File: src/rtl/core_exu_pkg.sv
// Shared execute-unit definitions: divide-controller state encoding and
// DIV/DIVU/REM/REMU funct codes with small decode helpers.
package core_exu_pkg;

  typedef enum logic [2:0] {
    DIVC_IDLE  = 3'd0,
    DIVC_START = 3'd1,
    DIVC_WAIT  = 3'd2,
    DIVC_WB    = 3'd3,
    DIVC_DRAIN = 3'd4
  } divc_state_e;

  typedef enum logic [1:0] {
    DIV_F_DIV  = 2'b00,
    DIV_F_DIVU = 2'b01,
    DIV_F_REM  = 2'b10,
    DIV_F_REMU = 2'b11
  } div_funct_e;

  // Bit 0 of funct marks the unsigned variants, bit 1 the remainder variants.
  function automatic logic funct_is_signed(input logic [1:0] funct);
    return ~funct[0];
  endfunction

  function automatic logic funct_is_quot(input logic [1:0] funct);
    return ~funct[1];
  endfunction

endpackage

File: src/rtl/core_exu_div_prep.sv
// Combinational operand preparation for the iterative divider: magnitudes,
// quotient/remainder sign-correction flags and quotient/remainder select.
module core_exu_div_prep
  import core_exu_pkg::*;
#(
  parameter int XLEN = 32
) (
  input  logic [1:0]      funct_i,
  input  logic [XLEN-1:0] rs1_i,
  input  logic [XLEN-1:0] rs2_i,
  output logic [XLEN-1:0] mag1_o,
  output logic [XLEN-1:0] mag2_o,
  output logic            q_sign_o,
  output logic            r_sign_o,
  output logic            op_o
);

  logic is_signed;
  logic neg1;
  logic neg2;

  assign is_signed = funct_is_signed(funct_i);
  assign neg1      = is_signed & rs1_i[XLEN-1];
  assign neg2      = is_signed & rs2_i[XLEN-1];

  assign mag1_o = neg1 ? -rs1_i : rs1_i;
  assign mag2_o = neg2 ? -rs2_i : rs2_i;

  // A zero divisor keeps the all-ones quotient positive; the remainder sign
  // follows the dividend so x/0 naturally returns x as remainder.
  assign q_sign_o = is_signed & (rs1_i[XLEN-1] ^ rs2_i[XLEN-1]) & (|rs2_i);
  assign r_sign_o = neg1;
  assign op_o     = funct_is_quot(funct_i);

endmodule

File: src/rtl/core_exu_div_ctrl.sv
// Sequencing controller between execute and the iterative divider: accept,
// start, wait, writeback handshake and flush draining.
// Optional last-result cache enabled by defining CORE_DIV_RESULT_CACHE_EN.
module core_exu_div_ctrl
  import core_exu_pkg::*;
#(
  parameter int XLEN = 32,
  parameter int RW   = 5
) (
  input  logic            clk_i,
  input  logic            rst_n_i,
  input  logic            req_i,
  input  logic [1:0]      funct_i,
  input  logic [XLEN-1:0] rs1_i,
  input  logic [XLEN-1:0] rs2_i,
  input  logic [RW-1:0]   rd_i,
  input  logic            flush_i,
  output logic            hold_o,
  output logic            div_start_o,
  output logic [XLEN-1:0] div_data1_o,
  output logic [XLEN-1:0] div_data2_o,
  output logic            div_op_o,
  output logic            div_q_sign_o,
  output logic            div_r_sign_o,
  output logic [RW-1:0]   div_waddr_o,
  input  logic [XLEN-1:0] div_data_i,
  input  logic            div_vld_i,
  output logic            wb_req_o,
  output logic [RW-1:0]   wb_waddr_o,
  output logic [XLEN-1:0] wb_data_o,
  input  logic            wb_gnt_i
);

  divc_state_e     state_q, state_d;
  logic [XLEN-1:0] data1_q, data1_d;
  logic [XLEN-1:0] data2_q, data2_d;
  logic [XLEN-1:0] result_q, result_d;
  logic            op_q, op_d;
  logic            q_sign_q, q_sign_d;
  logic            r_sign_q, r_sign_d;
  logic [RW-1:0]   rd_q, rd_d;

  logic [XLEN-1:0] mag1, mag2;
  logic            q_sign, r_sign, op;
  logic            accept;
  logic            cache_hit;

  core_exu_div_prep #(.XLEN(XLEN)) u_prep (
    .funct_i  (funct_i),
    .rs1_i    (rs1_i),
    .rs2_i    (rs2_i),
    .mag1_o   (mag1),
    .mag2_o   (mag2),
    .q_sign_o (q_sign),
    .r_sign_o (r_sign),
    .op_o     (op)
  );

  assign accept = (state_q == DIVC_IDLE) & req_i & ~flush_i;

  // NOTE: every signal gets its hold value first so no path leaves it
  // unassigned, which would otherwise infer a latch.
  always_comb begin
    state_d  = state_q;
    data1_d  = data1_q;
    data2_d  = data2_q;
    op_d     = op_q;
    q_sign_d = q_sign_q;
    r_sign_d = r_sign_q;
    rd_d     = rd_q;
    result_d = result_q;

    if (accept) begin
      data1_d  = mag1;
      data2_d  = mag2;
      op_d     = op;
      q_sign_d = q_sign;
      r_sign_d = r_sign;
      rd_d     = rd_i;
    end

    case (state_q)
      DIVC_IDLE:  if (accept) state_d = cache_hit ? DIVC_WB : DIVC_START;
      DIVC_START: state_d = flush_i ? DIVC_IDLE : DIVC_WAIT;
      DIVC_WAIT: begin
        // A result arriving with the flush needs no draining.
        if (flush_i) begin
          state_d = div_vld_i ? DIVC_IDLE : DIVC_DRAIN;
        end else if (div_vld_i) begin
          result_d = div_data_i;
          state_d  = DIVC_WB;
        end
      end
      DIVC_WB:    if (flush_i || wb_gnt_i) state_d = DIVC_IDLE;
      DIVC_DRAIN: if (div_vld_i) state_d = DIVC_IDLE;
      default:    state_d = DIVC_IDLE;
    endcase
  end

  // NOTE: state registers use non-blocking assignments so every flop samples
  // pre-edge values regardless of evaluation order.
  always_ff @(posedge clk_i or negedge rst_n_i) begin
    if (!rst_n_i) begin
      state_q  <= DIVC_IDLE;
      data1_q  <= '0;
      data2_q  <= '0;
      op_q     <= 1'b0;
      q_sign_q <= 1'b0;
      r_sign_q <= 1'b0;
      rd_q     <= '0;
      result_q <= '0;
    end else begin
      state_q  <= state_d;
      data1_q  <= data1_d;
      data2_q  <= data2_d;
      op_q     <= op_d;
      q_sign_q <= q_sign_d;
      r_sign_q <= r_sign_d;
      rd_q     <= rd_d;
      result_q <= result_d;
    end
  end

`ifdef CORE_DIV_RESULT_CACHE_EN
  // result_q doubles as the cached result; the tag is refreshed on every
  // accept and only marked valid once that operation's result is captured.
  logic            cache_vld_q, cache_vld_d;
  logic [1:0]      cache_funct_q, cache_funct_d;
  logic [XLEN-1:0] cache_rs1_q, cache_rs1_d;
  logic [XLEN-1:0] cache_rs2_q, cache_rs2_d;

  assign cache_hit = cache_vld_q && (cache_funct_q == funct_i) &&
                     (cache_rs1_q == rs1_i) && (cache_rs2_q == rs2_i);

  always_comb begin
    cache_vld_d   = cache_vld_q;
    cache_funct_d = cache_funct_q;
    cache_rs1_d   = cache_rs1_q;
    cache_rs2_d   = cache_rs2_q;
    if (accept) begin
      cache_funct_d = funct_i;
      cache_rs1_d   = rs1_i;
      cache_rs2_d   = rs2_i;
    end
    if (flush_i && (state_q == DIVC_START || state_q == DIVC_WAIT)) begin
      cache_vld_d = 1'b0;
    end else if (state_q == DIVC_WAIT && div_vld_i) begin
      cache_vld_d = 1'b1;
    end
  end

  always_ff @(posedge clk_i or negedge rst_n_i) begin
    if (!rst_n_i) begin
      cache_vld_q   <= 1'b0;
      cache_funct_q <= '0;
      cache_rs1_q   <= '0;
      cache_rs2_q   <= '0;
    end else begin
      cache_vld_q   <= cache_vld_d;
      cache_funct_q <= cache_funct_d;
      cache_rs1_q   <= cache_rs1_d;
      cache_rs2_q   <= cache_rs2_d;
    end
  end
`else
  assign cache_hit = 1'b0;
`endif

  assign div_start_o  = (state_q == DIVC_START) & ~flush_i;
  assign div_data1_o  = data1_q;
  assign div_data2_o  = data2_q;
  assign div_op_o     = op_q;
  assign div_q_sign_o = q_sign_q;
  assign div_r_sign_o = r_sign_q;
  assign div_waddr_o  = rd_q;

  assign wb_req_o   = (state_q == DIVC_WB);
  assign wb_waddr_o = rd_q;
  assign wb_data_o  = wb_req_o ? result_q : '0;

  assign hold_o = accept | (state_q == DIVC_START) | (state_q == DIVC_WAIT) |
                  ((state_q == DIVC_WB) & ~wb_gnt_i);

endmodule

File: config.mk
export PLATFORM = ihp-sg13g2
export DESIGN_NAME = core_exu_div_ctrl
export DESIGN_NICKNAME = d
export VERILOG_FILES = /design/src/rtl/core_exu_pkg.sv /design/src/rtl/core_exu_div_prep.sv /design/src/rtl/core_exu_div_ctrl.sv
export SDC_FILE = /design/constraint.sdc
export NUM_CORES = 1
export LEC_CHECK = 0
export BUFFER_PORTS_ARGS = -buffer_cell sg13g2_buf_2
export CORE_AREA = 20 20 128 211
export DETAILED_ROUTE_END_ITERATION = 7
export DIE_AREA = 0 0 148 231
export HOLD_SLACK_MARGIN = 0.12
export MAX_ROUTING_LAYER = Metal4
export PLACE_DENSITY = 0.85
export SYNTH_ARGS = -nofsm -noshare
export SYNTH_HDL_FRONTEND = slang
export SYNTH_SLANG_ARGS = --single-unit
File: constraint.sdc
create_clock -name clk_i -period 3.3 [get_ports clk_i]
set_input_delay 0.66 -clock clk_i [delete_from_list [all_inputs] [get_ports clk_i]]
set_output_delay 0.66 -clock clk_i [all_outputs]
set_load 0.05 [all_outputs]
File: ihp-sg13g2_excerpts/config.mk
# Some lines of ihp-sg13g2/config.mk
# The design's config.mk overrides what is set with ?=.
export DONT_USE_CELLS += \
sg13g2_lgcp_1 \
sg13g2_sighold \
sg13g2_slgcp_1 \
sg13g2_dfrbp_2
export IO_PLACER_V ?= Metal2
export IO_PLACER_H ?= Metal3
export MIN_ROUTING_LAYER    ?= Metal2
export MAX_ROUTING_LAYER    ?= Metal5
File: ihp-sg13g2_excerpts/tech.lef
# Some lines of ihp-sg13g2/lef/sg13g2_tech.lef
LAYER Metal2
  TYPE ROUTING ;
  DIRECTION VERTICAL ;
  PITCH 0.48 ;
  WIDTH 0.20 ;
END Metal2
LAYER Metal3
  TYPE ROUTING ;
  DIRECTION HORIZONTAL ;
  PITCH 0.42 ;
  WIDTH 0.20 ;
END Metal3
LAYER Metal4
  TYPE ROUTING ;
  DIRECTION VERTICAL ;
  PITCH 0.48 ;
  WIDTH 0.20 ;
END Metal4
LAYER Metal5
  TYPE ROUTING ;
  DIRECTION HORIZONTAL ;
  PITCH 0.42 ;
  WIDTH 0.20 ;
END Metal5
# Some lines of ihp-sg13g2/lef/sg13g2_stdcell.lef
SITE CoreSite
  CLASS CORE ;
  SIZE 0.48 BY 3.78 ;
END CoreSite
File: ihp-sg13g2_excerpts/setRC.tcl
# Some lines of ihp-sg13g2/setRC.tcl
# kohm/um and pF/um, for estimates until the routed wires are extracted.
set_layer_rc -layer Metal2 -resistance 2.53519E-03 -capacitance 1.69121E-04
set_layer_rc -layer Metal3 -resistance 1.54329E-03 -capacitance 1.82832E-04
set_layer_rc -layer Metal4 -resistance 6.31424E-04 -capacitance 1.66454E-04
set_layer_rc -layer Metal5 -resistance 6.84051E-04 -capacitance 8.57431E-05
set_wire_rc -signal -resistance 2.07259E-03 -capacitance 1.73072E-04
set_wire_rc -clock -resistance 2.48603E-03 -capacitance 1.44812E-04
File: ihp-sg13g2_excerpts/cells.lib
/* An excerpt, not the whole library; the values are those that the flow read. Cells: for some kinds
   of gate, the type with the most total area after synthesis (run 1). Some cells of the worst setup
   path after layout (run 1) are included. Delay tables are given for some arcs of that path.
   Further tables are examples, with their first few index points only. Other cells, attributes and
   tables are omitted. */
/* ihp-sg13g2/lib/sg13g2_stdcell_typ_1p20V_25C.lib */
library (sg13g2_stdcell_typ_1p20V_25C) {
  delay_model : table_lookup;
  capacitive_load_unit (1,pf);
  leakage_power_unit : "1pW";
  time_unit : "1ns";
  voltage_unit : "1V";
  input_threshold_pct_fall : 50;
  input_threshold_pct_rise : 50;
  nom_temperature : 25;
  nom_voltage : 1.2;
  output_threshold_pct_fall : 50;
  output_threshold_pct_rise : 50;
  slew_lower_threshold_pct_fall : 20;
  slew_lower_threshold_pct_rise : 20;
  slew_upper_threshold_pct_fall : 80;
  slew_upper_threshold_pct_rise : 80;
  operating_conditions (sg13g2_stdcell_typ_1p20V_25C) {
    process : 1;
    temperature : 25;
    voltage : 1.2;
  }
  lu_table_template (TIMING_DELAY_7x7ds1) {
    variable_1 : input_net_transition;
    variable_2 : total_output_net_capacitance;
  }
  power_lut_template (passive_POWER_7x1ds1) {
    variable_1 : input_transition_time;
  }
  cell (sg13g2_and2_1) {
    area : 9.072;
    pin (X) {
      direction : "output";
      function : "(A*B)";
      max_capacitance : 0.3;
      timing () {
        related_pin : "B";
        timing_sense : positive_unate;
        timing_type : combinational;
        cell_rise (TIMING_DELAY_7x7ds1) {
          index_1 ("0.0186, 0.0966, 0.174, 0.3294, 0.6408, 1.263, 2.5074");
          index_2 ("0.001, 0.0234, 0.039, 0.0648, 0.108, 0.18, 0.3");
          values ( \
            "0.0708644, 0.139707, 0.183297, 0.254913, 0.374553, 0.573992, 0.906072", \
            "0.101782, 0.171414, 0.21506, 0.286705, 0.406499, 0.60576, 0.938076", \
            "0.12286, 0.19369, 0.237393, 0.309169, 0.428788, 0.628273, 0.960245", \
            "0.153264, 0.226618, 0.270243, 0.341977, 0.461873, 0.661303, 0.993491", \
            "0.194895, 0.275986, 0.319144, 0.390797, 0.510158, 0.709518, 1.04161", \
            "0.249501, 0.343695, 0.388548, 0.460117, 0.57928, 0.778562, 1.11102", \
            "0.321032, 0.436225, 0.485923, 0.559083, 0.679413, 0.879465, 1.2122" \
          );
        }
      }
    }
    pin (A) {
      direction : "input";
      capacitance : 0.00254256;
    }
    pin (B) {
      direction : "input";
      capacitance : 0.00253612;
    }
  }
  cell (sg13g2_buf_2) {
    area : 9.072;
    pin (X) {
      direction : "output";
      function : "A";
      max_capacitance : 0.6;
      timing () {
        related_pin : "A";
        timing_sense : positive_unate;
        timing_type : combinational;
        cell_rise (TIMING_DELAY_7x7ds1) {
          index_1 ("0.0186, 0.0966, 0.174, 0.3294, 0.6408, 1.263, 2.5074");
          index_2 ("0.001, 0.0468, 0.078, 0.1296, 0.216, 0.36, 0.6");
          values ( \
            "0.0560683, 0.126202, 0.169967, 0.241918, 0.362315, 0.562233, 0.895548", \
            "0.0935084, 0.164723, 0.20844, 0.280341, 0.400506, 0.601202, 0.934418", \
            "0.117733, 0.190429, 0.234213, 0.306203, 0.42641, 0.626761, 0.960431", \
            "0.152792, 0.229717, 0.272788, 0.344359, 0.46425, 0.664215, 0.997503", \
            "0.200937, 0.287749, 0.330368, 0.401223, 0.520785, 0.719891, 1.05289", \
            "0.26609, 0.368462, 0.411913, 0.48229, 0.601108, 0.800279, 1.13212", \
            "0.354724, 0.48041, 0.528316, 0.600564, 0.719995, 0.917843, 1.24889" \
          );
        }
      }
    }
    pin (A) {
      direction : "input";
      capacitance : 0.00261926;
    }
  }
  cell (sg13g2_dfrbpq_1) {
    area : 48.9888;
    cell_leakage_power : 510.516;
    pin (Q) {
      direction : "output";
      function : "IQ";
      max_capacitance : 0.3;
    }
    pin (CLK) {
      direction : "input";
      capacitance : 0.00276968;
      internal_power () {
        rise_power (passive_POWER_7x1ds1) {
          index_1 ("0.0186, 0.0966");
          values ( \
            "0.0110468, 0.0106605" \
          );
        }
      }
    }
    pin (D) {
      direction : "input";
      capacitance : 0.00141962;
    }
    pin (RESET_B) {
      direction : "input";
      capacitance : 0.00508666;
    }
    ff (IQ,IQN) {
      clear : "RESET_B'";
      clocked_on : "CLK";
      next_state : "D";
    }
  }
  cell (sg13g2_mux2_1) {
    area : 18.144;
    cell_leakage_power : 246.339;
    pin (X) {
      direction : "output";
      function : "(!S*A0)+(S*A1)";
      max_capacitance : 0.3;
    }
    pin (A0) {
      direction : "input";
      capacitance : 0.00278055;
    }
    pin (A1) {
      direction : "input";
      capacitance : 0.00288461;
    }
    pin (S) {
      direction : "input";
      capacitance : 0.00505031;
    }
  }
  cell (sg13g2_nand2_1) {
    area : 7.2576;
    cell_leakage_power : 81.2456;
    pin (Y) {
      direction : "output";
      function : "!(A*B)";
      max_capacitance : 0.3;
    }
    pin (A) {
      direction : "input";
      capacitance : 0.00288593;
    }
    pin (B) {
      direction : "input";
      capacitance : 0.00297812;
    }
  }
  cell (sg13g2_nor2b_1) {
    area : 9.072;
    pin (Y) {
      direction : "output";
      function : "!(A+!B_N)";
      max_capacitance : 0.3;
      timing () {
        related_pin : "A";
        timing_sense : negative_unate;
        timing_type : combinational;
        cell_rise (TIMING_DELAY_7x7ds1) {
          index_1 ("0.0186, 0.0966, 0.174, 0.3294, 0.6408, 1.263, 2.5074");
          index_2 ("0.001, 0.0234, 0.039, 0.0648, 0.108, 0.18, 0.3");
          values ( \
            "0.035322, 0.168088, 0.258256, 0.406608, 0.655046, 1.06863, 1.75833", \
            "0.0582541, 0.20336, 0.293643, 0.442558, 0.691437, 1.1055, 1.79641", \
            "0.0706163, 0.236802, 0.328509, 0.477004, 0.725775, 1.13966, 1.83025", \
            "0.0874777, 0.29499, 0.396034, 0.549591, 0.798989, 1.21307, 1.90281", \
            "0.110197, 0.382883, 0.507566, 0.682776, 0.945476, 1.363, 2.05223", \
            "0.139934, 0.503086, 0.664438, 0.88547, 1.19399, 1.64713, 2.34657", \
            "0.178388, 0.659803, 0.878622, 1.17002, 1.56731, 2.11396, 2.89765" \
          );
        }
      }
    }
    pin (A) {
      direction : "input";
      capacitance : 0.00292348;
    }
    pin (B_N) {
      direction : "input";
      capacitance : 0.00226593;
    }
  }
  cell (sg13g2_o21ai_1) {
    area : 9.072;
    cell_leakage_power : 126.64;
    pin (Y) {
      direction : "output";
      function : "!((A1+A2)*B1)";
      max_capacitance : 0.3;
    }
    pin (A1) {
      direction : "input";
      capacitance : 0.00337155;
    }
    pin (A2) {
      direction : "input";
      capacitance : 0.0033406;
    }
    pin (B1) {
      direction : "input";
      capacitance : 0.00320963;
    }
  }
  cell (sg13g2_xor2_1) {
    area : 14.5152;
    cell_leakage_power : 184.817;
    pin (X) {
      direction : "output";
      function : "(A^B)";
      max_capacitance : 0.3;
    }
    pin (A) {
      direction : "input";
      capacitance : 0.00574527;
    }
    pin (B) {
      direction : "input";
      capacitance : 0.00513561;
    }
  }
}
---- Yosys cells after proc, flatten, opt, wreduce, memory -nomap -nowiden ----
Index checks and enable logic that the tools add are counted.
word-level totals
  flip-flop bits (word level) ............. 107
  input bits .............................. 109
  output and inout bits ................... 112
  logic and storage cells ................. 50
cells by class
  add/subtract/negate cells ............... 2
  equality and inequality tests ........... 8
  muxes and demuxes ....................... 11
  bitwise gates (word level) .............. 16
  reductions and logical operators ........ 5
operators by type and width
  kind                                                  number
  two-way mux 32 bit                                    3
  negation 32 bit                                       2
  OR reduction 32 bit                                   1
  two-way mux 3 bit                                     6
  one-hot mux 3 bit (5 select lines)                    1
  AND 1 bit                                             8
  equality test 3 x 2 -> 1 bit (second input constant)  2
  != test 2 bit (second input constant)                 2
  NOT 1 bit                                             4
  AND reduction 4 bit                                   1
  equality test 3 x 1 -> 1 bit (second input constant)  1
  equality test 3 bit (second input constant)           1
  logical NOT 3 bit                                     1
  != test 3 bit (second input constant)                 1
  bitwise OR 1 bit                                      3
  AND reduction 3 bit                                   1
  two-way mux 2 bit                                     1
  != test 2 x 1 -> 1 bit (second input constant)        1
  logical OR 1 bit                                      1
  bitwise XOR 1 bit                                     1

---- Longest topological paths before layout ----
Gate-level depths: netlist (run 1).
  word-level depth ........................ 6
  gate-level depth with buffers ........... 8
  gate-level depth less buffers ........... 5

---- Cells and area by module ----
From an unflattened synthesis (run 1), not the netlist that was laid out.
second synthesis, totals
  cell total of the unflattened synthesis .. 502
  area total of the unflattened synthesis .. 10548.9 um^2
modules (own cells, without submodules)
  module             instances  cells each  area an instance (um^2)  seq. area each (um^2)
  core_exu_div_ctrl  1          284         8204.7                   5241.8
  core_exu_div_prep  1          218         2344.2                   0.0

---- Worst setup path after synthesis (run 1) ----
Ideal clock, no wire load.
  kind .................................... input to output
  start ................................... input port flush_i
  end ..................................... output port hold_o
  arrival time ............................ 1.453 ns
  required time ........................... 2.640 ns
  path slack .............................. 1.187 ns
  stages .................................. 6
  buffers on the path ..................... 3
  cells stage by stage .................... nor3_1 > nand2_1 > buf_2 > buf_2 > buf_2 > o21ai_1
between the ends
  longest elaborated chain between the ends .. 5
RTL lines
  what                           line                      RTL
  from (decl)                    core_exu_div_ctrl.sv:17   input logic flush_i,
  NOT 1 bit                      core_exu_div_ctrl.sv:59   assign accept = (state_q == DIVC_IDLE) & req_i & ~flush_i;
  AND 1 bit                      core_exu_div_ctrl.sv:59
  bitwise OR 1 bit (3 in a row)  core_exu_div_ctrl.sv:181  assign hold_o = accept | (state_q == DIVC_START) | (state_q == DIVC_WAIT) |
  to (decl)                      core_exu_div_ctrl.sv:18   output logic hold_o,
Every way passes these cells.

---- Worst setup path after layout (run 1) ----
  start ................................... register state_q[2]
  end ..................................... output port wb_data_o[29]
between the ends
  longest elaborated chain between the ends .. 2
RTL lines
  what                          line                      RTL
  from (decl)                   core_exu_div_ctrl.sv:34   divc_state_e state_q, state_d;
  from (signal assigned)        core_exu_div_ctrl.sv:113  state_q <= state_d;
  equality test 3 x 2 -> 1 bit  core_exu_div_ctrl.sv:177  assign wb_req_o = (state_q == DIVC_WB);
  two-way mux 32 bit            core_exu_div_ctrl.sv:179  assign wb_data_o = wb_req_o ? result_q : '0;
  to (decl)                     core_exu_div_ctrl.sv:30   output logic [XLEN-1:0] wb_data_o,
Every way passes these cells.

---- Cells and area after synthesis (run 1), for the excerpt's cell types ----
instances and area
  cell type         number  area (um^2)
  dfrbpq_1          107     5241.8
  mux2_1            45      816.5
  o21ai_1           77      698.5
  nand2_1           79      573.4
  xor2_1            26      377.4
  and2_1            39      353.8
  buf_2             15      136.1
  nor2b_1           8       72.6
  other types (22)  250     2621.8
  all cells         646     10891.8

---- Cell delays on the worst setup path of the routed design (run 1) ----
Loads are pin plus wire capacitance. Wire resistance can move a delay away from a plain table lookup.
start of the path
  kind .................................... register to output
  clock arrival at the launching flip-flop .. 0.3030 ns
arc by arc
  cell type  arc     edge in and out  input wire delay (ns)  input transition (ns)  load (pF)  cell delay (ns)  output arrival (ns)
  dfrbpq_1   CLK->Q  rise->fall       0.0000                 0.0300                 0.0293     0.2274           0.5304
  nor2b_1    A->Y    fall->rise       0.0003                 0.0952                 0.0071     0.0971           0.6278
  and2_1     B->X    rise->rise       0.0000                 0.0858                 0.0327     0.1926           0.8204
  buf_1      A->X    rise->rise       0.0005                 0.1401                 0.0203     0.1520           0.9729
  buf_1      A->X    rise->rise       0.0002                 0.0912                 0.0260     0.1539           1.1270
  buf_1      A->X    rise->rise       0.0004                 0.1122                 0.0322     0.1779           1.3053
  and2_1     B->X    rise->rise       0.0005                 0.1372                 0.0045     0.1238           1.4296
  buf_2      A->X    rise->rise       0.0000                 0.0340                 0.0547     0.1443           1.5740
end of the path
  arrival time ............................ 1.5748 ns
  required time ........................... 2.6400 ns
  path slack .............................. 1.0652 ns

==> run metrics, run 1 <==
setup TNS 0 ns; reg2reg start state_q[1]; Crit Path Category reg2out; PortBufs 220; TritonCTS clock tree built; DP HPWL 21,000 um; clock buffer count from CTS 17; Setup Fix Bufs, Post-CTS 0; cell count after synthesis 646; largest net degree at the start of global routing 17; final net count 1,011; Seq cells post-synth 107; Pre-antenna DRT Iters 5; core area 19,900 sq um; most frequent cells in the layout 220 x buf_2, 107 x dfrbpq_1, 79 x nand2_1, 77 x o21ai_1, 72 x buf_1; final-report setup violation count 0; Post-Syn Nets 755; slew at the pin closest to its max-slew limit 0.409 ns; worst reg2reg endpoint div_data2_o[21]; MaxCap Viol Count 0; DP Area 12,900 sq um; CTS resizes 0; share of cells above drive strength 1 0.275; synthesized area per cell 16.9 sq um; cts hold-fix bufs 0; Die ar. 34,200 sq um; worst vdd ir 5750 uV; Antenna Cells 0; crit-path cells nor2b_1 -> and2_1 -> buf_1 -> buf_1 -> buf_1 -> and2_1 -> buf_2; Pwr Density 370 nW/um^2; outcome finished with violations; largest delay contributor family on the critical path buffers and inverters; crit path capture type output pin; number of global-route vias before repair 5,342; R2R depth 10; crit-path max cell delay 0.23 ns; DR iter-0 viols 376; gpl congestion 0.765; Final Hold Vio Count 0; DRC viols 0; TritonCTS Sinks 107; worst-path fanout max 8; initial antenna violation count 0; clock-pin slew on the worst setup and hold paths 0.03 ns; Post-DRT Antenna Nets 0; overall routing resource usage 0.140; CTS max path bufs 2; fmax 0.447 GHz; die width 148 um; Cell Rows 49; vias per inst 6.04; area grow syn2layout 25.4%; worst hold path class reg2reg; Critical Path Start Type flip-flop; part of the cycle the worst path needs 0.677; RSZ-0062 raised after global routing no; main flop type after synthesis dfrbpq_1; CP Data Required Time 2.64 ns; Pleak 483 nW; max-fanout violation count 1; CP most frequent cell buf_1; hold-critical path depth 2; Setup crit start state_q[2]; min Tclk post-route 2.23 ns; Worst R2R Setup Slack 1.64 ns; CP bufs+invs 4; routed len/inst 28.3 um; Layout Skew 0.0163 ns; Initial Util 0.547; data arrival time of the worst path 1.57 ns; Finished Cell Area 13,700 sq um; commonest non-fill, non-tap cell in the layout buf_2; IO Pins 221; Distinct cells, synth 30; Mapped Area 10,900 sq um; HP Start div_data1_o[6]; clock latency on the worst-skew pair 0.30 ns; TAP cells 0; Util after Layout 0.686; die height 231 um; failing checks max-fanout violations; Synth Warn # 1; final wirelength 25,600 um; # fillers 975; total congestion overflow 0; # H-tree levels 4; Slew HR 0.837; slowest CP cell dfrbpq_1; Hold EP div_data1_o[6]; fin. max-slew vios 0; Via Count 5,463; CTS root buffer buf_8; first-pass GRT wire length 38,700 um; sequential share of the synthesized area 0.481
-- report_power, final --
group / internal [W] / switching [W] / total (W)
logic: 0.000445 / 0.000942 / 0.00139
registers: 0.00241 / 0.000167 / 0.00258
clock network: 0.000730 / 0.000355 / 0.00109
total: 0.00359 / 0.00146 / 0.00505
-- registers in the layout (all words and copies together), names as in the netlist --
name          count
div_data1_o      32
div_data2_o      32
div_op_o          1
div_q_sign_o      1
div_r_sign_o      1
div_waddr_o       5
result_q         32
state_q           3
-- routing by layer --
metal	vias to the layer above	routed length (um)	track usage
Metal1	2836	-	-
Metal2	2461	13600	0.264
Metal3	166	11100	0.149
Metal4	0	968	0.00424
Metal5	-	0	-
-- synth_stat cells (all sizes together), types with 4 or more instances --
| master | n | area [sq um] |
|---|---|---|
| dfrbpq | 107 | 5240 |
| nand2 | 79 | 573 |
| o21ai | 77 | 699 |
| buf | 55 | 528 |
| mux2 | 45 | 816 |
| and2 | 39 | 354 |
| nand3 | 27 | 245 |
| nor3 | 27 | 252 |
| xor2 | 26 | 377 |
| nor2 | 25 | 181 |
| a21oi | 22 | 200 |
| nand4 | 21 | 229 |
| nor4 | 21 | 327 |
| xnor2 | 15 | 218 |
| nand3b | 12 | 152 |
| or4 | 11 | 161 |
| inv | 9 | 49.0 |
| nor2b | 8 | 72.6 |
| nand2b | 6 | 54.4 |
| or2 | 5 | 47.2 |
| and3 | 4 | 50.8 |
| or3 | 4 | 50.8 |
-- metrics by stage --
stage	worst slack, ns	instances	total power (W)	hold slack [ns]
2_1_floorplan	1.19	646	0.00349	0.287
3_3_place_gp	1.20	883	0.00394	0.271
3_5_place_dp	1.16	883	0.00397	0.275
4_1_cts	1.05	905	0.00509	0.283
5_1_grt	0.846	905	0.00525	0.296
6_report	1.07	905	0.00505	0.281
-- worst reg2reg max path, stage by stage, from the launching register on --
cell and delay, ns:
dfrbpq_1 0.18, buf_1 0.15, nor2b_1 0.09, nand2_1 0.12, buf_1 0.17, buf_1 0.14
buf_1 0.15, buf_1 0.19, buf_1 0.19, nand2_1 0.08, o21ai_1 0.05
-- logic make-up after synthesis --
| kind of cell | count (synthesis) | synth area share |
|---|---|---|
| and+or+nand+nor | 289 | 0.253 |
| xor gates and xnor gates | 41 | 0.0546 |
| muxes | 45 | 0.0750 |
| AOI/OAI and AO/OA | 100 | 0.0836 |
| buffers and inverters | 64 | 0.0530 |
| DFF | 107 | 0.481 |
-- final cells by class --
type	instances	area, sq um	area share
sequential	107	5240	0.384
multi-input combinational	475	5070	0.371
timing repair buffer	292	2520	0.184
clock buffer	17	749	0.0549
inverter	9	49.0	0.00359
clock inverter	5	27.2	0.00199
-- worst max-delay path by stage --
stage,to,cells after the start,slack (ns)
detailed placement,div_data2_o[21],9,1.16
global placement,div_data2_o[21],10,1.20
global route,wb_data_o[29],7,0.85
CTS,wb_data_o[24],7,1.05
finish,wb_data_o[29],7,1.07
floorplan,hold_o,6,1.19
No activity file was read; power rests on OpenSTA's default activity.
==> run 2: changes to the inputs <==
ABC_AREA = 1   (was unset)
CORE_AREA = 20 20 129 212   (was 20 20 128 211)
DIE_AREA = 0 0 149 232   (was 0 0 148 231)
PLACE_DENSITY = 0.8   (was 0.85)
clock period = 2.2 ns   (was 3.3 ns; I/O delays follow)
==> run 2 against run 1 <==
Effect of this change:
- the flow still finishes with violations (max-fanout violations)
- critical path depth up 9
- setup slack got worse by 0.79 ns
- clock skew decreased by 0.011 ns
- die area grew 1.1%
- synthesized area down 6.0%
- cell area is 3.2% lower
- sequential power rose by 61%
- worst hold slack improved by 0.0045 ns
- largest power group unchanged
- sequential share of layout area is 1.3 points higher
- global-route usage shrank 0.82 points
- clock power grew 50%
==> run metrics, run 2 <==
CTS max path bufs 2 (unchanged); area grow syn2layout 29.1%; Hold EP div_op_o; clock-pin slew on the worst setup and hold paths 0.03 ns (about the same); Pleak 539 nW (+11%); most frequent cells in the layout 226 x buf_2, 107 x dfrbpq_1, 76 x nor2_1, 67 x inv_1, 63 x nand2_1; fin worst setup slack 0.273 ns (-0.792 ns); core area 20,500 sq um (+3.0%); Post-DRT Antenna Nets 0 (unchanged); sw power 0.00279 W (+91%); Cell Rows 50 (+2.0%); fmax 0.519 GHz; final-report setup violation count 0 (unchanged); RSZ-0062 raised after global routing no; final net count 1,020 (+0.89%); Pwr Density 661 nW/um^2 (+78%); HP Start funct_i[1]; first-pass GRT wire length 36,400 um (-5.8%); Metal4 Usage GRT 0.00144 (-0.00280); gpl congestion 0.708 (-7.5%); DR iter-0 viols 273 (-27%); TritonCTS Sinks 107 (unchanged); crit-path cells buf_2 -> nor2_2 -> nand4_1 -> nor3_2 -> nand2b_1 -> nor2_1 -> nand2_2 -> nor3_2 -> nand3_1 -> nor2b_2 -> nand2_1 -> nor2b_2 -> nand3_1 -> o21ai_1 -> nand2_1 -> o21ai_1; synthesized area per cell 16.0 sq um (-5.4%); clock buffer count from CTS 17 (unchanged); Int Pwr 0.00594 W (+65%); top cells by area, synth dfrbpq_1 51%, mux2_1 6.9%, a21oi_1 5.4%; Combinational Power Share 0.336 (+0.062); Final Hold Vio Count 0 (unchanged); Die ar. 34,600 sq um (+1.1%); pre-CTS WS -0.0355 ns (-1.19 ns); Seq cells post-synth 107 (unchanged); max-fanout violation count 1 (unchanged); Mapped Area 10,200 sq um (-6.0%); TritonCTS clock tree built; largest delay contributor family on the critical path simple AND/OR/NAND/NOR gates; worst-path fanout max 5 (-3); Synth Warn # 1 (unchanged); worst reg2reg endpoint div_data2_o[3]; fin. max-slew vios 0 (unchanged); number of global-route vias before repair 5,053 (-5.4%); die width 149 um (+0.68%); Metal2 WL 13,400 um (-1.7%); CP bufs+invs 1 (-3); Post-Syn Nets 751 (-0.53%); worst hold path class in2reg; clock latency on the worst-skew pair 0.30 ns (about the same); total congestion overflow 0 (unchanged); Initial Util 0.499 (-0.0475); top cell type's share of synthesized area 0.512 (+0.0306); largest net degree at the start of global routing 17 (unchanged); Synth top cells by count 107 x dfrbpq_1, 76 x nor2_1, 63 x nand2_1, 62 x inv_1, 61 x a21oi_1; reg2reg start state_q[1]; Distinct cells, synth 27 (-10%); Critical Path Start Type primary input; initial antenna violation count 0 (unchanged); slowest CP cell nand4_1; die height 232 um (+0.43%); Pre-antenna DRT Iters 4 (-1); IO Pins 221 (unchanged); hold-critical path depth 2 (unchanged); overall routing resource usage 0.132 (-0.00816); commonest non-fill, non-tap cell in the layout buf_2; share of cells above drive strength 1 0.281 (+0.00604); min Tclk post-route 1.93 ns; CP Data Required Time 2.36 ns (-0.28 ns); sequential share of power 0.476 (-0.035); Metal3 usage in global routing 0.140 (-0.00856); cell count after synthesis 642 (-0.62%); MaxCap Viol Count 0 (unchanged); crit path capture type flip-flop; busiest layer in global routing Metal2; outcome finished with violations; routing usage on Metal2 0.251 (-0.0129); failing checks max-fanout violations; Clock power frac 0.188 (-0.027); sequential share of the synthesized area 0.512 (+0.0306); DRC viols 0 (unchanged); data arrival time of the worst path 2.09 ns (+0.52 ns); most common cell in the synthesized netlist dfrbpq_1; setup TNS 0 ns (unchanged); R2R depth 9 (-1); cts hold-fix bufs 0 (unchanged); main flop type after synthesis dfrbpq_1; Antenna Cells 0 (unchanged); Sw Ratio 0.320 (+0.0301); Final Power 0.00873 W (+73%); Worst R2R Setup Slack 0.65 ns (-0.99 ns); Via Count 5,009 (-8.3%); CTS root buffer buf_8; Metal3 WL 10,600 um (-4.3%); slew at the pin closest to its max-slew limit 0.422 ns (+0.0134 ns); # H-tree levels 4 (unchanged); part of the cycle the worst path needs 0.876; final wirelength 24,500 um (-4.6%); DP Area 12,400 sq um (-3.4%); worst vdd ir 7860 uV (+37%); TAP cells 0 (unchanged); crit-path max cell delay 0.17 ns (-0.06 ns); Slew HR 0.832 (-0.00535); Crit Path Category in2reg; CTS resizes 0 (unchanged); DP HPWL 20,400 um (-2.7%); PortBufs 220 (unchanged); vias per inst 5.48 (-9.2%); Setup Fix Bufs, Post-CTS 0 (unchanged); routed len/inst 26.8 um (-5.5%); dominant cell type by area after synthesis dfrbpq_1; Layout Skew 0.00518 ns (-0.0111 ns); Finished Cell Area 13,200 sq um (-3.2%); WL Metal4 510 um (-47%)
==> run 2: cell count changes after synthesis, moves of 15 or more <==
| cell | before | now |
|---|---|---|
| a21oi_1 | 22 | 61 |
| xor2_1 | 26 | 9 |
| nand4_1 | 21 | 6 |
| buf_2 | 15 | 0 |
| inv_1 | 9 | 62 |
| nor3_1 | 26 | 10 |
| and2_1 | 39 | 5 |
| o21ai_1 | 77 | 34 |
| nor2_1 | 25 | 76 |
| nand2_1 | 79 | 63 |
| nor2b_1 | 8 | 34 |
==> run 2: power groups by stage <==
stage	sequential (W)	combinational [W]	clock (W)
after floorplan	0.00512	0.00103	0
after global placement	0.00416	0.00291	0
after detailed placement	0.00418	0.00295	0
after CTS	0.00416	0.00296	0.00168
after global routing	0.00423	0.00311	0.00174
final	0.00415	0.00293	0.00164
==> run 2: per-stage QoR <==
step / util / std cells / hold slack (ns)
final: 0.645 / 914 / 0.286
after global routing: 0.645 / 914 / 0.271
after CTS: 0.645 / 914 / 0.267
after detailed placement: 0.607 / 892 / 0.281
after global placement: 0.607 / 892 / 0.279
after floorplan: - / 642 / 0.297
==> run 2: routing by layer <==
| layer | vias to the layer above | share of wire |
|---|---|---|
| Metal1 | 2709 | - |
| Metal2 | 2219 | 0.55 |
| Metal3 | 81 | 0.43 |
| Metal4 | 0 | 0.021 |
| Metal5 | - | 0 |
==> run 2: cell families after synthesis <==
| logic type | synth area share |
|---|---|
| buffers and inverters | 0.0606 |
| and+or+nand+nor | 0.218 |
| xor gates and xnor gates | 0.0510 |
| muxes | 0.0691 |
| AOI/OAI and AO/OA | 0.0891 |
| DFF | 0.512 |
==> run 2: worst max-delay path by stage <==
stage | cells past startpoint | slack [ns] | end | from
3_3_place_gp | 16 | 0.03 | div_data1_o[31] | rs1_i[1]
6_report | 16 | 0.27 | div_data1_o[31] | rs1_i[1]
5_1_grt | 16 | 0.06 | div_data1_o[31] | rs1_i[1]
3_5_place_dp | 16 | -0.04 | div_data1_o[31] | rs1_i[1]
4_1_cts | 16 | 0.27 | div_data1_o[31] | rs1_i[1]
2_1_floorplan | 13 | 0.24 | div_data2_o[31] | rs2_i[1]
==> run 2: cell type report <==
| type | count | area, sq um |
|---|---|---|
| Sequential cell | 107 | 5240 |
| Multi-Input combinational cell | 437 | 4380 |
| Inverter | 62 | 337 |
| Fill cell | 1063 | 7280 |
| Clock buffer | 17 | 749 |
| Clock inverter | 5 | 27.2 |
| Timing Repair Buffer | 286 | 2490 |
==> run 3: changes to the inputs <==
CTS_BUF_LIST = sg13g2_buf_16   (was unset)
==> run 3 against run 2 <==
Effect of this change:
- the run still ends with max-fanout violations unresolved
- global-route usage barely moved
- clock power is essentially flat
- worst hold slack better by 0.0023 ns
- critical path depth unchanged
- fmax fell by 5.3%
- wire length is 0.12% higher
- first-iteration DRC count is the same
- cell area increased by 0.36%
- die area is the same
- flip-flop and latch count did not move
==> run metrics, run 3 (synthesized netlist as in run 2, its figures left out) <==
Final Power 0.00876 W (+0.36%); Antenna Cells 0 (unchanged); fin worst setup slack 0.166 ns (-0.107 ns); gpl congestion 0.708 (unchanged); most frequent cells in the layout 226 x buf_2, 107 x dfrbpq_1, 75 x nor2_1, 67 x inv_1; routed len/inst 26.7 um (-0.21%); HP Start div_data1_o[9]; CTS max path bufs 2 (unchanged); initial antenna violation count 0 (unchanged); failing checks max-fanout violations; Critical Path Start Type primary input; PortBufs 220 (unchanged); die height 232 um (unchanged); sw power 0.00279 W (about the same); pre-CTS WS -0.0355 ns (unchanged); final wirelength 24,500 um (+0.12%); clock-pin slew on the worst setup and hold paths 0.03 ns (about the same); fmax 0.492 GHz (-5.3%); hold-critical path depth 2 (unchanged); Layout Skew 0.00530 ns (+0.000117 ns); Via Count 5,029 (+0.40%); commonest non-fill, non-tap cell in the layout buf_2; WL Metal4 404 um (-21%); core area 20,500 sq um (unchanged); Pre-antenna DRT Iters 4 (unchanged); final-report setup violation count 0 (unchanged); RSZ-0062 raised after global routing no; Worst R2R Setup Slack 0.65 ns (about the same); Hold EP div_data1_o[9]; reg2reg start state_q[1]; Pleak 537 nW (-0.46%); Slew HR 0.832 (unchanged); Metal2 WL 13,500 um (+0.93%); worst hold path class reg2reg; placed cell count 892 (unchanged); DP HPWL 20,400 um (unchanged); TritonCTS Sinks 107 (unchanged); crit path capture type flip-flop; max-fanout violation count 1 (unchanged); Combinational Power Share 0.335 (about the same); vias per inst 5.48 (about the same); CP Data Required Time 2.28 ns (-0.08 ns); fin. max-slew vios 0 (unchanged); Final Hold Vio Count 0 (unchanged); worst reg2reg endpoint div_data2_o[3]; part of the cycle the worst path needs 0.925 (+0.0487); Post-DRT Antenna Nets 0 (unchanged); IO Pins 221 (unchanged); clock latency on the worst-skew pair 0.21 ns (-0.09 ns); overall routing resource usage 0.131 (-0.000240); slew at the pin closest to its max-slew limit 0.422 ns (unchanged); DP Area 12,400 sq um (unchanged); Initial Util 0.499 (unchanged); DRC viols 0 (unchanged); R2R depth 9 (unchanged); worst vdd ir 7080 uV (-9.9%); Sw Ratio 0.319 (-0.000959); sequential share of power 0.474 (-0.002); CTS root buffer buf_16; worst-path fanout max 5 (unchanged); Metal3 WL 10,600 um (about the same); Pwr Density 661 nW/um^2 (about the same); Die ar. 34,600 sq um (unchanged); Finished Cell Area 13,300 sq um (+0.36%); MaxCap Viol Count 0 (unchanged); non-filler cells, final 917 (+0.33%); TritonCTS clock tree built; Clock power frac 0.191 (+0.003); DR iter-0 viols 273 (unchanged); die width 149 um (unchanged); total congestion overflow 0 (unchanged); number of global-route vias before repair 5,053 (unchanged); share of cells above drive strength 1 0.281 (about the same); data arrival time of the worst path 2.12 ns (+0.03 ns); final net count 1,023 (+0.29%); min Tclk post-route 2.03 ns (+0.107 ns); Cell Rows 50 (unchanged); Storage cell area 5240 sq um (unchanged); area grow syn2layout 29.6%; cts hold-fix bufs 0 (unchanged); first-pass GRT wire length 36,400 um (about the same); clock buffer count from CTS 17 (unchanged); Int Pwr 0.00597 W (+0.50%); multi-input logic area 4380 sq um (about the same); largest net degree at the start of global routing 17 (unchanged); TAP cells 0 (unchanged); outcome finished with violations; # fillers 1,063 (unchanged); Crit Path Category in2reg; Util after Layout 0.647 (+0.00230); # H-tree levels 4 (unchanged)
==> run 3: cell count changes in the layout (fill, tap and decap cells not counted) <==
cell | previous run | this run
buf_1 | 60 | 63
nor2_1 | 76 | 75
buf_8 | 1 | 0
buf_16 | 16 | 17
nor2_2 | 2 | 3
==> run 3: per-layer routing <==
| layer | up-vias | share of wire | global-route usage |
|---|---|---|---|
| Metal1 | 2716 | - | - |
| Metal2 | 2232 | 0.55 | 0.251 |
| Metal3 | 81 | 0.43 | 0.140 |
| Metal4 | 0 | 0.016 | 0.00144 |
| Metal5 | - | 0 | - |
==> run 3: layout make-up <==
| type | instances | area share |
|---|---|---|
| Timing Repair Buffer | 289 | 0.189 |
| Inverter | 62 | 0.0254 |
| Clock inverter | 5 | 0.00205 |
| Sequential cell | 107 | 0.395 |
| Multi-Input combinational cell | 437 | 0.330 |
| Clock buffer | 17 | 0.0581 |
==> run 3: how the worst max path moves through the flow <==
stage / startpoint / endpoint / slack [ns]
after detailed placement: rs1_i[1] / div_data1_o[31] / -0.04
after global placement: rs1_i[1] / div_data1_o[31] / 0.03
after global routing: rs1_i[1] / div_data1_o[31] / 0.01
final: rs1_i[1] / div_data1_o[31] / 0.17
after CTS: rs1_i[1] / div_data1_o[31] / 0.19
after floorplan: rs2_i[1] / div_data2_o[31] / 0.24
==> run 3: power by group through the flow <==
stage / clock network, W / logic (W) / registers, W
3_5_place_dp: 0 / 0.00295 / 0.00418
6_report: 0.00167 / 0.00293 / 0.00416
4_1_cts: 0.00170 / 0.00296 / 0.00417
3_3_place_gp: 0 / 0.00291 / 0.00416
2_1_floorplan: 0 / 0.00103 / 0.00512
5_1_grt: 0.00176 / 0.00311 / 0.00424
==> run 3: per-stage QoR <==
step	TNS (ns)	hold slack, ns
floorplan	0	0.297
global placement	0	0.279
detailed placement	-0.0355	0.281
CTS	0	0.289
global route	0	0.310
finish	0	0.288
==> run 3: timing repair <==
action / 4_1_cts / 5_1_grt
resized for setup: 0 / 1
endpoints found under the setup margin: 0 / 1
setup buffers: 0 / 3
==> run 3: worst max-delay path, stage by stage <==
cell and delay (ns):
buf_2 0.07, nor2_2 0.10, nand4_1 0.20, nor3_2 0.14
nand2b_1 0.10, nor2_2 0.08, nand2_2 0.08, nor3_2 0.10
nand3_1 0.14, nor2b_2 0.09, nand2_1 0.09, nor2b_2 0.11
nand3_1 0.15, o21ai_1 0.12, nand2_1 0.07, o21ai_1 0.04
